==> src/rtl/xorexec_pkg.sv <==
// Shared types and helpers for the multi-op packet reducer: opcode and FSM
// state encodings, header field positions and the reduction operators.
package xorexec_pkg;

    typedef enum logic [1:0] {
        OP_XOR = 2'd0,
        OP_AND = 2'd1,
        OP_OR  = 2'd2,
        OP_ADD = 2'd3
    } op_e;

    typedef enum logic [2:0] {
        ST_IDLE  = 3'd0,
        ST_ACCUM = 3'd2,
        ST_PUSH  = 3'd4
    } state_e;

    localparam int OP_LSB  = 0;
    localparam int OP_MSB  = 1;
    localparam int CNT_LSB = 2;

    // Helpers work on a wide word; callers zero-extend in and truncate out,
    // which keeps ADD modulo 2^DWIDTH for any DWIDTH up to MAX_W.
    localparam int MAX_W = 64;
    typedef logic [MAX_W-1:0] word_t;

    function automatic word_t identity(input op_e op);
        return (op == OP_AND) ? '1 : '0;
    endfunction

    function automatic word_t apply(input op_e op, input word_t a, input word_t b);
        case (op)
            OP_XOR:  return a ^ b;
            OP_AND:  return a & b;
            OP_OR:   return a | b;
            OP_ADD:  return a + b;
            default: return a ^ b;
        endcase
    endfunction

endpackage

==> src/rtl/xorexec_fifo.sv <==
// Synchronous FIFO with first-word fall-through head; a full push or an
// empty pop is ignored, and the head reads as zero while empty.
module xorexec_fifo #(
    parameter int WIDTH = 8,
    parameter int DEPTH = 8
) (
    input  logic             clk,
    input  logic             rst,
    input  logic             wr_en,
    input  logic [WIDTH-1:0] wr_data,
    input  logic             rd_en,
    output logic [WIDTH-1:0] rd_data,
    output logic             not_full,
    output logic             not_empty
);

    localparam int AW = (DEPTH > 1) ? $clog2(DEPTH) : 1;

    logic [WIDTH-1:0] mem [DEPTH];
    logic [AW-1:0]    wr_ptr_q, wr_ptr_d;
    logic [AW-1:0]    rd_ptr_q, rd_ptr_d;
    logic [AW:0]      count_q, count_d;
    logic             do_wr, do_rd;

    // NOTE: every signal gets a default at the top of the block so no path leaves it unassigned (no latch).
    always_comb begin
        not_full  = (count_q != (AW+1)'(DEPTH));
        not_empty = (count_q != '0);
        do_wr     = wr_en && not_full;
        do_rd     = rd_en && not_empty;
        wr_ptr_d  = wr_ptr_q + AW'(do_wr);
        rd_ptr_d  = rd_ptr_q + AW'(do_rd);
        count_d   = count_q + (AW+1)'(do_wr) - (AW+1)'(do_rd);
        rd_data   = not_empty ? mem[rd_ptr_q] : '0;
    end

    // NOTE: non-blocking assignments in clocked blocks so every flop samples pre-edge values.
    always_ff @(posedge clk or posedge rst) begin
        if (rst) begin
            wr_ptr_q <= '0;
            rd_ptr_q <= '0;
            count_q  <= '0;
        end else begin
            wr_ptr_q <= wr_ptr_d;
            rd_ptr_q <= rd_ptr_d;
            count_q  <= count_d;
        end
    end

    // NOTE: storage is not reset; stale entries are unreachable once the pointers and count clear.
    always_ff @(posedge clk) begin
        if (do_wr) begin
            mem[wr_ptr_q] <= wr_data;
        end
    end

endmodule

==> src/rtl/xorexec_multi.sv <==
// Packet reducer: header {N, op} then N operands in, one reduced result out,
// buffered on both sides by FWFT FIFOs.
module xorexec_multi
    import xorexec_pkg::*;
#(
    parameter int DWIDTH = 8,
    parameter int IDEPTH = 8,
    parameter int ODEPTH = 4
) (
    input  logic              clk,
    input  logic              rst,
    input  logic              ififo_push,
    output logic              ififo_not_full,
    input  logic [DWIDTH-1:0] idata,
    input  logic              ofifo_pop,
    output logic              ofifo_rdy,
    output logic [DWIDTH-1:0] odata,
    output logic [2:0]        exec_state,
    input  logic              err_clr,
    output logic              ovfl_err,
    output logic              udfl_err
);

    localparam int CW = DWIDTH - CNT_LSB;

    localparam logic [2:0] S_IDLE  = ST_IDLE;
    localparam logic [2:0] S_ACCUM = ST_ACCUM;
    localparam logic [2:0] S_PUSH  = ST_PUSH;

    logic [DWIDTH-1:0] in_data;
    logic              in_ne, in_pop;
    logic              out_nf, out_wr;
    op_e               hdr_op;
    logic [CW-1:0]     hdr_cnt;

    logic [2:0]        state_q, state_d;
    op_e               op_q, op_d;
    logic [CW-1:0]     cnt_q, cnt_d;
    logic [DWIDTH-1:0] acc_q, acc_d;
    logic              ovfl_q, ovfl_d;
    logic              udfl_q, udfl_d;

    xorexec_fifo #(.WIDTH(DWIDTH), .DEPTH(IDEPTH)) u_ififo (
        .clk       (clk),
        .rst       (rst),
        .wr_en     (ififo_push),
        .wr_data   (idata),
        .rd_en     (in_pop),
        .rd_data   (in_data),
        .not_full  (ififo_not_full),
        .not_empty (in_ne)
    );

    xorexec_fifo #(.WIDTH(DWIDTH), .DEPTH(ODEPTH)) u_ofifo (
        .clk       (clk),
        .rst       (rst),
        .wr_en     (out_wr),
        .wr_data   (acc_q),
        .rd_en     (ofifo_pop),
        .rd_data   (odata),
        .not_full  (out_nf),
        .not_empty (ofifo_rdy)
    );

    assign hdr_op  = op_e'(in_data[OP_MSB:OP_LSB]);
    assign hdr_cnt = in_data[DWIDTH-1:CNT_LSB];

    always_comb begin
        state_d = state_q;
        op_d    = op_q;
        cnt_d   = cnt_q;
        acc_d   = acc_q;
        in_pop  = 1'b0;
        out_wr  = 1'b0;
        case (state_q)
            S_IDLE: begin
                if (in_ne) begin
                    in_pop  = 1'b1;
                    op_d    = hdr_op;
                    cnt_d   = hdr_cnt;
                    acc_d   = DWIDTH'(identity(hdr_op));
                    state_d = (hdr_cnt == '0) ? S_PUSH : S_ACCUM;
                end
            end
            S_ACCUM: begin
                if (in_ne) begin
                    in_pop = 1'b1;
                    acc_d  = DWIDTH'(apply(op_q, MAX_W'(acc_q), MAX_W'(in_data)));
                    cnt_d  = cnt_q - CW'(1);
                    if (cnt_q == CW'(1)) begin
                        state_d = S_PUSH;
                    end
                end
            end
            S_PUSH: begin
                if (out_nf) begin
                    out_wr  = 1'b1;
                    state_d = S_IDLE;
                end
            end
            default: state_d = S_IDLE;
        endcase
    end

    // A new error in the same cycle as err_clr wins, so no event is lost.
    always_comb begin
        ovfl_d = (ovfl_q & ~err_clr) | (ififo_push & ~ififo_not_full);
        udfl_d = (udfl_q & ~err_clr) | (ofifo_pop & ~ofifo_rdy);
    end

    always_ff @(posedge clk or posedge rst) begin
        if (rst) begin
            state_q <= S_IDLE;
            op_q    <= OP_XOR;
            cnt_q   <= '0;
            acc_q   <= '0;
            ovfl_q  <= 1'b0;
            udfl_q  <= 1'b0;
        end else begin
            state_q <= state_d;
            op_q    <= op_d;
            cnt_q   <= cnt_d;
            acc_q   <= acc_d;
            ovfl_q  <= ovfl_d;
            udfl_q  <= udfl_d;
        end
    end

    assign exec_state = state_q;
    assign ovfl_err   = ovfl_q;
    assign udfl_err   = udfl_q;

endmodule

==> config.mk <==
export PLATFORM = asap7
export DESIGN_NAME = xorexec_multi
export DESIGN_NICKNAME = d
export VERILOG_FILES = /design/src/rtl/xorexec_pkg.sv /design/src/rtl/xorexec_fifo.sv /design/src/rtl/xorexec_multi.sv
export SDC_FILE = /design/constraint.sdc
export NUM_CORES = 1
export LEC_CHECK = 0
export BUFFER_PORTS_ARGS = -buffer_cell BUFx3_ASAP7_75t_R
export CORE_MARGIN = 1.5
export CORE_UTILIZATION = 60
export CORNER = BC
export DETAILED_ROUTE_END_ITERATION = 7
export PLACE_DENSITY = 0.86
export SLEW_MARGIN = 5
export SYNTH_ARGS = -nofsm -noshare
export SYNTH_HDL_FRONTEND = slang
export SYNTH_SLANG_ARGS = --single-unit
==> constraint.sdc <==
# times in ps, capacitances in fF
create_clock -name clk -period 405 [get_ports clk]
set_input_delay 20.25 -clock clk [delete_from_list [all_inputs] [get_ports clk]]
set_output_delay 20.25 -clock clk [all_outputs]
set_load 5 [all_outputs]
# Word level (Yosys, flattened, before mapping)
# Memory sizes are Yosys's and may differ from the RTL's.
# Cells that the tools add are included.
# W data, S select, Z words.
# totals
regBits,38
ramBits,96
inputBits,13
out_inout_bits,15
elab_cells,87
mem_count,2
# mem_list
memory,words,width,read_ports,rd_clocked_by_memory_dff,write_ports,line,rtl
u_ififo.mem,8,8,1,0,1,xorexec_fifo.sv:19,logic [WIDTH-1:0] mem [DEPTH];
u_ofifo.mem,4,8,1,0,1,xorexec_fifo.sv:19,
# op_classes
n_addsub,10
eq_ne,13
n_mux,24
n_bitwise,12
n_reduce_logical,14
# op_table
cell,count
$mux W8,5
$pmux W8 S4,1
$pmux W8 S2,1
$mux W3,5
$mux W6,2
$pmux W6 S2,1
$add A3 B1 Y3,3
$pmux W3 S3,1
$add A8 B8 Y8,1
$and A8 B8 Y8,1
$mux W1,8
$ne A2 B2 Y1 const B,4
$or A8 B8 Y8,1
$xor A8 B8 Y8,1
$eq A6 B1 Y1 const B,1
$logic_not A6 Y1,1
$sub A6 B1 Y6 const B,1
$add A2 B1 Y2,2
$add A4 B1 Y4,1
$and A1 B1 Y1,4
$eq A2 B1 Y1 const B,2
$eq A2 B2 Y1 const B,2
$logic_and A1 B1 Y1,4
$ne A4 B4 Y1 const B,1
other kinds (16),19

# Logic depth before layout (Yosys ltp)
# Gate-level depths: netlist (run 1).
# depth
depth_word,6
mapped_depth,16
mapped_depth_nobuf,13

# Cells and area by module
# Synthesis (run 1) repeated with hierarchy kept, for this count alone.
# unflattened
hier_cells,851
hier_area_um2,110.473
# modules_own_cells
module,instances,cells_each,area_per_inst_um2,seq_area_each_um2
xorexec_fifo (u_ififo),1,411,54.631,22.453
xorexec_fifo (u_ofifo),1,211,28.329,11.985
xorexec_multi,1,229,27.512,7.582

# Worst setup path before layout (run 1)
# Ideal clock, no wire load.
# synth_path
path_type,reg2reg
from,register u_ififo.rd_ptr_q[0]
to,register acc_q[6]
setup_ps,15.5
arrival_time_ps,334.0
required_ps,389.5
path_slack_ps,55.4
stages_incl_launch_ff,17
path_buffers,3
period_less_slack_ps,349.6
path_cell_list,DFFASRHQNx1 -> BUFx12f -> BUFx12f -> AND2x2 -> AO21x1 -> AOI22x1 -> AND3x1 -> BUFx3 -> FAx1 -> INVx1 -> AND3x1 -> AOI211x1 -> AO221x1 -> AND5x1 -> OR3x1 -> OR4x1 -> AOI22x1
# synth_via
elab_chain_len,6
word_cells_on_any_way,12
cone_classes,add/sub (1); eq/ne (1); mux (6); bitwise (3); memory (1)
# synth_lines
item,line,rtl
from (decl),xorexec_fifo.sv:21,"logic [AW-1:0] rd_ptr_q, rd_ptr_d;"
from (signal assigned),xorexec_fifo.sv:45,rd_ptr_q <= rd_ptr_d;
$mem_v2 Z8 W8 *,-,
$mux W8 *,xorexec_fifo.sv:34,rd_data = not_empty ? mem[rd_ptr_q] : '0;
via in_data[1],xorexec_multi.sv:30,logic [DWIDTH-1:0] in_data;
$add A8 B8 Y8 or $eq A2 B1 Y1 (tied branches),"xorexec_pkg.sv:36, xorexec_pkg.sv:28",
$pmux W8 S4 or $mux W8 (tied branches),"xorexec_pkg.sv:32, xorexec_pkg.sv:28",
"$mux W8, on equally long branches","xorexec_multi.sv:86, xorexec_multi.sv:77",
$pmux W8 S2 *,xorexec_multi.sv:75,case (state_q)
to (signal assigned),xorexec_multi.sv:116,acc_q <= '0;
to (signal assigned),xorexec_multi.sv:123,acc_q <= acc_d;
to (decl),xorexec_multi.sv:39,"logic [DWIDTH-1:0] acc_q, acc_d;"
# The timed path passes the listed nets; every way through them passes the cells marked *. The select of a mux whose other input is x is not followed.
# A chain may end at the register's enable or synchronous reset.

# Worst setup path after layout (run 1)
# layout_path
from,register u_ififo.rd_ptr_q[0]
to,register acc_q[6]
# layout_via
elab_chain_len,6
word_cells_on_any_way,12
cone_classes,add/sub (1); eq/ne (1); mux (6); bitwise (3); memory (1)
# layout_lines
item,line,rtl
$mem_v2 Z8 W8 *,-,
$mux W8 *,xorexec_fifo.sv:34,
"$add A8 B8 Y8, or another cell as far along",xorexec_pkg.sv:36,OP_ADD: return a + b;
$pmux W8 S4 or $mux W8 (tied branches),"xorexec_pkg.sv:32, xorexec_pkg.sv:28",
"$mux W8, on equally long branches","xorexec_multi.sv:86, xorexec_multi.sv:77",
$pmux W8 S2 *,xorexec_multi.sv:75,
# Every way passes the cells marked *; elsewhere a longest branch is shown, timed or not. The select of a mux whose other input is x is not followed.

==> impl_metrics.csv, run 1 <==
group,metric,value,unit
global_routing,grt_pass1_vias,6627,
pwr,p_leak,65.94,nW
timing,slew_violations,0,
logic_synthesis,dominantRegCellSynth,"DFFHQNx1",
timing,fin_crit,374.4,ps
clock_network,clock_sinks,133,
timing,rsz0062_at_grt,"no",
timing,worst-slew-pin-transition,255.1,ps
clock_network,clkLatencyLatePin,63,ps
logic_synthesis,synth_area_per_cell,0.1310,um2
timing,hold_ws,1.391,ps
setup_path,worstSetupPathType,"flop to flop",
setup_path,startpoint_type,"flop",
logic_synthesis,netlist_area,105.7,um2
logic_synthesis,syn_inst,807,
pwr,vdd_drop_max,6.989,mV
pwr,p_sw,0.001531,W
status,status,"completed",
route,dr.first_iter.drc_count,192,
placement,port_buffers,26,
floorplan,die_h,16.27,um
floorplan,core_area,171.5,um2
placement,routabilityCongestion,0.5258,
logic_synthesis,ys_warn_count,1,
route,wire_per_inst,1.994,um
pwr,p_int,0.002325,W
final_layout,drive_gt1_share,27.27,%
timing,setup_violations,0,
setup_path,crit_arrival,419,ps
pwr,seq_power_share,31.9,%
floorplan,start_util,61.65,%
pwr,sw_frac_of_total,39.70,%
final_layout,diodes,0,
placement,hpwl,1358,um
floorplan,num_rows,48,
timing,tns,0,ps
global_routing,grt_start_max_net_pins,38,
timing,finalHoldViolCount,0,
route,drc,0,
setup_path,crit_required,450,ps
logic_synthesis,async_flop_share,27.82,%
floorplan,die_w,16.27,um
setup_path,cp-end-kind,"flop",
clock_network,h-tree-depth,4,
clock_network,cts_tree,"done",
pwr,powerDensity,33430,mW/mm2
final_layout,syn2layout_area_growth,9.117,%
clock_network,path_clk_slew,11,ps
hold_path,hp-class,"primary input to flop",
final_layout,post-route-util,67.27,%
route,drt_wl_total,1946,um
route,first_pass_iters,4,
logic_synthesis,yosysUniqueCellTypes,46,
clock_network,clk_path_buf_depth,2,
logic_synthesis,ys_seq_area_share,39.75,%
pwr,power,0.003856,W
floorplan,io_pins,28,
route,num_vias,7297,
final_layout,fillers,826,
timing,skew,4.851,ps
job,drv_cap,0,
clock_network,cts_buffers,17,
floorplan,fp.dieArea,264.8,um2
global_routing,grt_util_all_layers,9.060,%
pwr,clockPowerShare,14.0,%
clock_network,cts_resized,0,
final_layout,fin_nets,883,
timing,relSlewSlack,20.30,%
clock_network,cts_root_buffer,"BUFx4",
global_routing,overflow,0,
pwr,combPwrFrac,54.1,%
route,via_per_inst,7.476,
clock_network,cts_setup_buffers,0,
timing,fin_crit_sh,92.44,%
logic_synthesis,ys_ff_latch,133,
route,postRouteAntennaNets,0,
timing,timing.fmax,2671,MHz
setup_path,cp_max_fo,16,
global_routing,grt_pass1_wl,3171,um
## metal layers
metal  GRT usage, %  routed length, um
M5            2.100                 30
M2            19.19                713
M7                0                  0
M3            20.25               1066
M4            1.956                136
M6                0                  0
## registers in the layout, summed over array words and instances (netlist names), 2 cells and up
| signal | flops |
|---|---|
| u_ififo.mem | 64 |
| u_ofifo.mem | 32 |
| acc_q | 8 |
| cnt_q | 6 |
| u_ififo.count_q | 4 |
| u_ififo.rd_ptr_q | 3 |
| u_ififo.wr_ptr_q | 3 |
| u_ofifo.count_q | 3 |
| exec_state | 2 |
| op_q | 2 |
| u_ofifo.rd_ptr_q | 2 |
| u_ofifo.wr_ptr_q | 2 |
## power by group through the flow
stage | logic (W) | registers, W | clock network (W)
2_1_floorplan | 0.00201 | 0.00113 | 0
3_3_place_gp | 0.00202 | 0.00124 | 0
3_5_place_dp | 0.00206 | 0.00124 | 0
4_1_cts | 0.00207 | 0.00123 | 0.000541
5_1_grt | 0.00217 | 0.00125 | 0.000556
6_report | 0.00209 | 0.00123 | 0.000538
## repair_timing
action | 4_1_cts | 5_1_grt
hold buffers | 26 | 0
endpoints found under the hold margin | 72 | 0
setup endpoints to repair | 0 | 0
## placed cells by master (no fill, tap or decap), types with 16 or more instances in the layout
master | synthesis | layout
DFFHQNx1 | 96 | 96
NOR2x1 | 80 | 80
AO21x1 | 111 | 111
NAND2x1 | 74 | 74
BUFx10 | 0 | 16
AND3x1 | 38 | 38
OR3x1 | 22 | 22
AND2x2 | 34 | 34
OA211x2 | 38 | 38
BUFx2 | 37 | 29
TIEHIx1 | 1 | 37
BUFx3 | 3 | 31
OA21x2 | 45 | 45
INVx1 | 68 | 68
AOI21x1 | 18 | 18
DFFASRHQNx1 | 37 | 37
## path summary, 6_finish.rpt
| path | start | endpoint | slack [ps] | depth (start not counted) |
|---|---|---|---|---|
| max in group asynchronous | rst | acc_q[6] | 340 | 2 |
| min in group asynchronous | rst | cnt_q[1] | 17 | 2 |
| worst max-delay path | u_ififo.rd_ptr_q[0] | acc_q[6] | 31 | 13 |
| worst min-delay path | err_clr | udfl_err | 1 | 5 |
| worst min register to register | u_ofifo.mem[1][0] | u_ofifo.mem[1][0] | 37 | 1 |
| worst max register to register | u_ififo.rd_ptr_q[0] | acc_q[6] | 31 | 13 |
## cell usage after synthesis, types with 4 or more instances
library cell | n | share of area, %
AO21x1 | 111 | 9.2
DFFHQNx1 | 96 | 26
NOR2x1 | 80 | 6.6
NAND2x1 | 74 | 6.1
INVx1 | 68 | 2.8
OA21x2 | 45 | 4.3
AND3x1 | 38 | 3.1
OA211x2 | 38 | 4.2
BUFx2 | 37 | 2.6
DFFASRHQNx1 | 37 | 13
AND2x2 | 34 | 2.8
OR3x1 | 22 | 1.8
AOI21x1 | 18 | 2.0
OAI21x1 | 13 | 1.4
XNOR2x2 | 13 | 2.0
AOI22x1 | 11 | 1.5
AOI221x1 | 8 | 1.5
AO221x1 | 6 | 0.83
BUFx4 | 5 | 0.48
OR2x2 | 5 | 0.41
AND4x1 | 4 | 0.39
## metrics by stage
stage	setup slack (ps)	std cells	instance area, um2
after floorplan	55.41	843	107.3
after global placement	48.27	919	108.2
after detailed placement	39.71	919	108.2
after CTS	38.54	976	115.3
after global routing	18.42	976	115.3
final	30.61	976	115.3
## cell type report
cell class | count | area [um2] | share of cell area [%]
clock inverter | 6 | 0.4520 | 0.3919
tap | 96 | 2.799 | 2.427
tie | 38 | 1.662 | 1.441
sequential | 133 | 42.02 | 36.43
multi-input combinational | 552 | 55.90 | 48.46
clock buffer | 25 | 4.841 | 4.197
timing repair buffer | 57 | 4.607 | 3.994
inverter | 69 | 3.062 | 2.655
## cells by family (layout without fill, tap and decap cells)
family / count (synthesis) / count (layout) / synth area share (%)
AND/OR/NAND/NOR: 270 / 270 / 23.14
AO/OA/AOI/OAI: 262 / 262 / 26.70
flip-flops: 133 / 133 / 39.75
buffers and inverters: 120 / 157 / 7.283
XOR/XNOR: 15 / 15 / 2.276
adder cells (fa/ha/maj): 5 / 5 / 0.7586
other: 2 / 38 / 0.08276
## worst max-delay path: stages, from the launching register on
cell and delay, ps:
DFFASRHQNx1 76, INVx4 23, AO21x1 25, AOI221x1 17, AND2x4 22, FAx1 20
INVx1 19, AND3x1 24, AOI211x1 14, AO221x1 33, AND5x1 20, OR3x1 20
OR4x1 27, AOI22x1 11
Note: power is estimated with default switching activity, not from simulation.
==> run 2: changes to the inputs <==
- BUFFER_PORTS_ARGS: -buffer_cell BUFx3_ASAP7_75t_R -> -buffer_cell BUFx4_ASAP7_75t_R
- SLEW_MARGIN: 5 -> 10
==> impl_metrics.csv, run 2 (synthesized netlist as in run 1, its figures left out) <==
group,metric,value,unit
route,wire_per_inst,2.025,um
final_layout,multi_input_area,55.90,um2
setup_path,slowest_delay,75,ps
pwr,powerDensity,33890,mW/mm2
clock_network,clock_sinks,133,
timing,relSlewSlack,25.52,%
timing,tns,0,ps
pwr,p_int,0.002400,W
route,first_pass_iters,4,
timing,skew,7.447,ps
floorplan,io_pins,28,
floorplan,fp.dieArea,264.8,um2
global_routing,overflow,0,
global_routing,grt_util_all_layers,9.119,%
setup_path,cp_max_fo,32,
setup_path,startpoint_type,"flop",
final_layout,top_regs,"u_ififo.mem: 64 flops, u_ofifo.mem: 32 flops, acc_q: 8 flops",
setup_path,worstSetupPathType,"flop to flop",
pwr,power,0.003944,W
timing,finalHoldViolCount,0,
final_layout,drive_gt1_share,27.02,%
clock_network,cts_buffers,17,
route,via_per_inst,7.479,
clock_network,cts_hold_buf,23,
placement,port_buffers,26,
setup_path,crit_arrival,414,ps
route,num_vias,7277,
final_layout,diodes,0,
floorplan,die_h,16.27,um
floorplan,num_rows,48,
timing,fin_crit_sh,91.16,%
clock_network,cts_root_buffer,"BUFx4",
floorplan,start_util,61.65,%
hold_path,hold_path.startpoint,"ofifo_pop",
status,status,"completed",
pwr,clockPowerShare,15.8,%
clock_network,clkLatencyLatePin,66,ps
pwr,vdd_drop_max,7.752,mV
timing,slew_violations,0,
pwr,sw_frac_of_total,39.15,%
timing,fin_crit,369.2,ps
route,drt_wl_total,1970,um
clock_network,h-tree-depth,4,
pwr,seq_power_share,31.2,%
pwr,combPwrFrac,52.9,%
job,drv_cap,0,
floorplan,die_w,16.27,um
clock_network,path_clk_slew,12,ps
timing,rsz0062_at_grt,"no",
global_routing,grt_pass1_wl,3186,um
route,dr_wl_m4,159,um
setup_path,cp-end-kind,"flop",
final_layout,final_cell_mix,"111 x AO21x1, 96 x DFFHQNx1, 80 x NOR2x1",
hold_path,hp-class,"primary input to flop",
clock_network,clk_path_buf_depth,2,
route,highest_layer,"M5",
global_routing,grt_start_max_net_pins,38,
clock_network,cts_tree,"done",
setup_path,worstPathCellList,"BUFx3 -> AND2x2 -> AO21x1 -> AOI221x1 -> AO33x2 -> AO211x2 -> AO221x1 -> AND2x4 -> AND3x1 -> OR4x1 -> AOI221x1",
setup_path,crit_start,"u_ififo.rd_ptr_q[0]",
clock_network,cts_setup_buffers,0,
final_layout,syn2layout_area_growth,10.10,%
global_routing,grt_pass1_vias,6773,
route,drc,0,
setup_path,crit_required,450,ps
final_layout,largest-register,"u_ififo.mem",
timing,worst-slew-pin-transition,238.3,ps
placement,hpwl,1378,um
floorplan,core_area,171.5,um2
final_layout,largest_reg_flops,64,
pwr,p_leak,67.03,nW
route,postRouteAntennaNets,0,
clock_network,cts_resized,0,
final_layout,fin_nets,879,
final_layout,fillers,802,
route,wl_m2,693,um
final_layout,seq_area,42.02,um2
route,dr.first_iter.drc_count,254,
setup_path,cp_slowest_cell,"DFFASRHQNx1",
setup_path,r2r-start,"u_ififo.rd_ptr_q[0]",
setup_path,crit_path_frequent_cell,"AOI221x1",
timing,setup_violations,0,
final_layout,final_common_cell,"AO21x1",
timing,timing.fmax,2709,MHz
route,dr_wl_m3,1089,um
pwr,p_sw,0.001544,W
placement,routabilityCongestion,0.5471,
[run 2: power groups by stage]
| stage | clock, W | sequential [W] | combinational (W) |
|---|---|---|---|
| after floorplan | 0 | 0.00113 | 0.00201 |
| after global placement | 0 | 0.00124 | 0.00202 |
| after detailed placement | 0 | 0.00124 | 0.00206 |
| after CTS | 0.000624 | 0.00123 | 0.00208 |
| after global routing | 0.000642 | 0.00125 | 0.00217 |
| final | 0.000624 | 0.00123 | 0.00209 |
[run 2: critical path: cells and delay by family (launching register included)]
family / cells / cell delay (ps)
buffers and inverters: 1 / 46
AO/OA/AOI/OAI: 6 / 140
flip-flops: 1 / 75
AND/OR/NAND/NOR: 4 / 81
[run 2: stage by stage]
step / instances / util (%) / cell area (um2) / setup slack (ps) / hold slack, ps
after global routing: 973 / 67.87 / 116.4 / 25.12 / 1.975
after CTS: 973 / 67.87 / 116.4 / 36.33 / 2.206
after global placement: 918 / 63.25 / 108.4 / 46.99 / 34.21
after detailed placement: 918 / 63.25 / 108.4 / 40.34 / 34.34
final: 973 / 67.87 / 116.4 / 35.80 / 3.133
after floorplan: 843 / - / 107.3 / 55.41 / 14.36
[run 2: path summary, 6_finish.rpt]
check                                 endpoint  slack, ps  cells after the start
min in group asynchronous  u_ofifo.rd_ptr_q[1]         23                      2
max                                   acc_q[7]         36                     11
min                         u_ofifo.count_q[2]          3                      4
max reg2reg                           acc_q[7]         36                     11
min reg2reg                  u_ofifo.mem[3][0]         37                      1
max in group asynchronous  u_ififo.rd_ptr_q[1]        342                      2
[run 2: layout make-up]
type	instances	area share [%]
sequential	133	36.11
inverter	69	2.631
clock inverter	6	0.4510
tie	38	1.428
tap	96	2.405
timing repair buffer	53	4.022
multi-input combinational	552	48.03
clock buffer	26	4.924
[run 2: routing by layer]
| metal | global-route usage (%) | vias to the layer above |
|---|---|---|
| M3 | 20.48 | 361 |
| M6 | 0 | 0 |
| M2 | 18.77 | 4053 |
| M5 | 1.916 | 0 |
| M7 | 0 | - |
| M4 | 2.623 | 39 |
| M1 | - | 2824 |
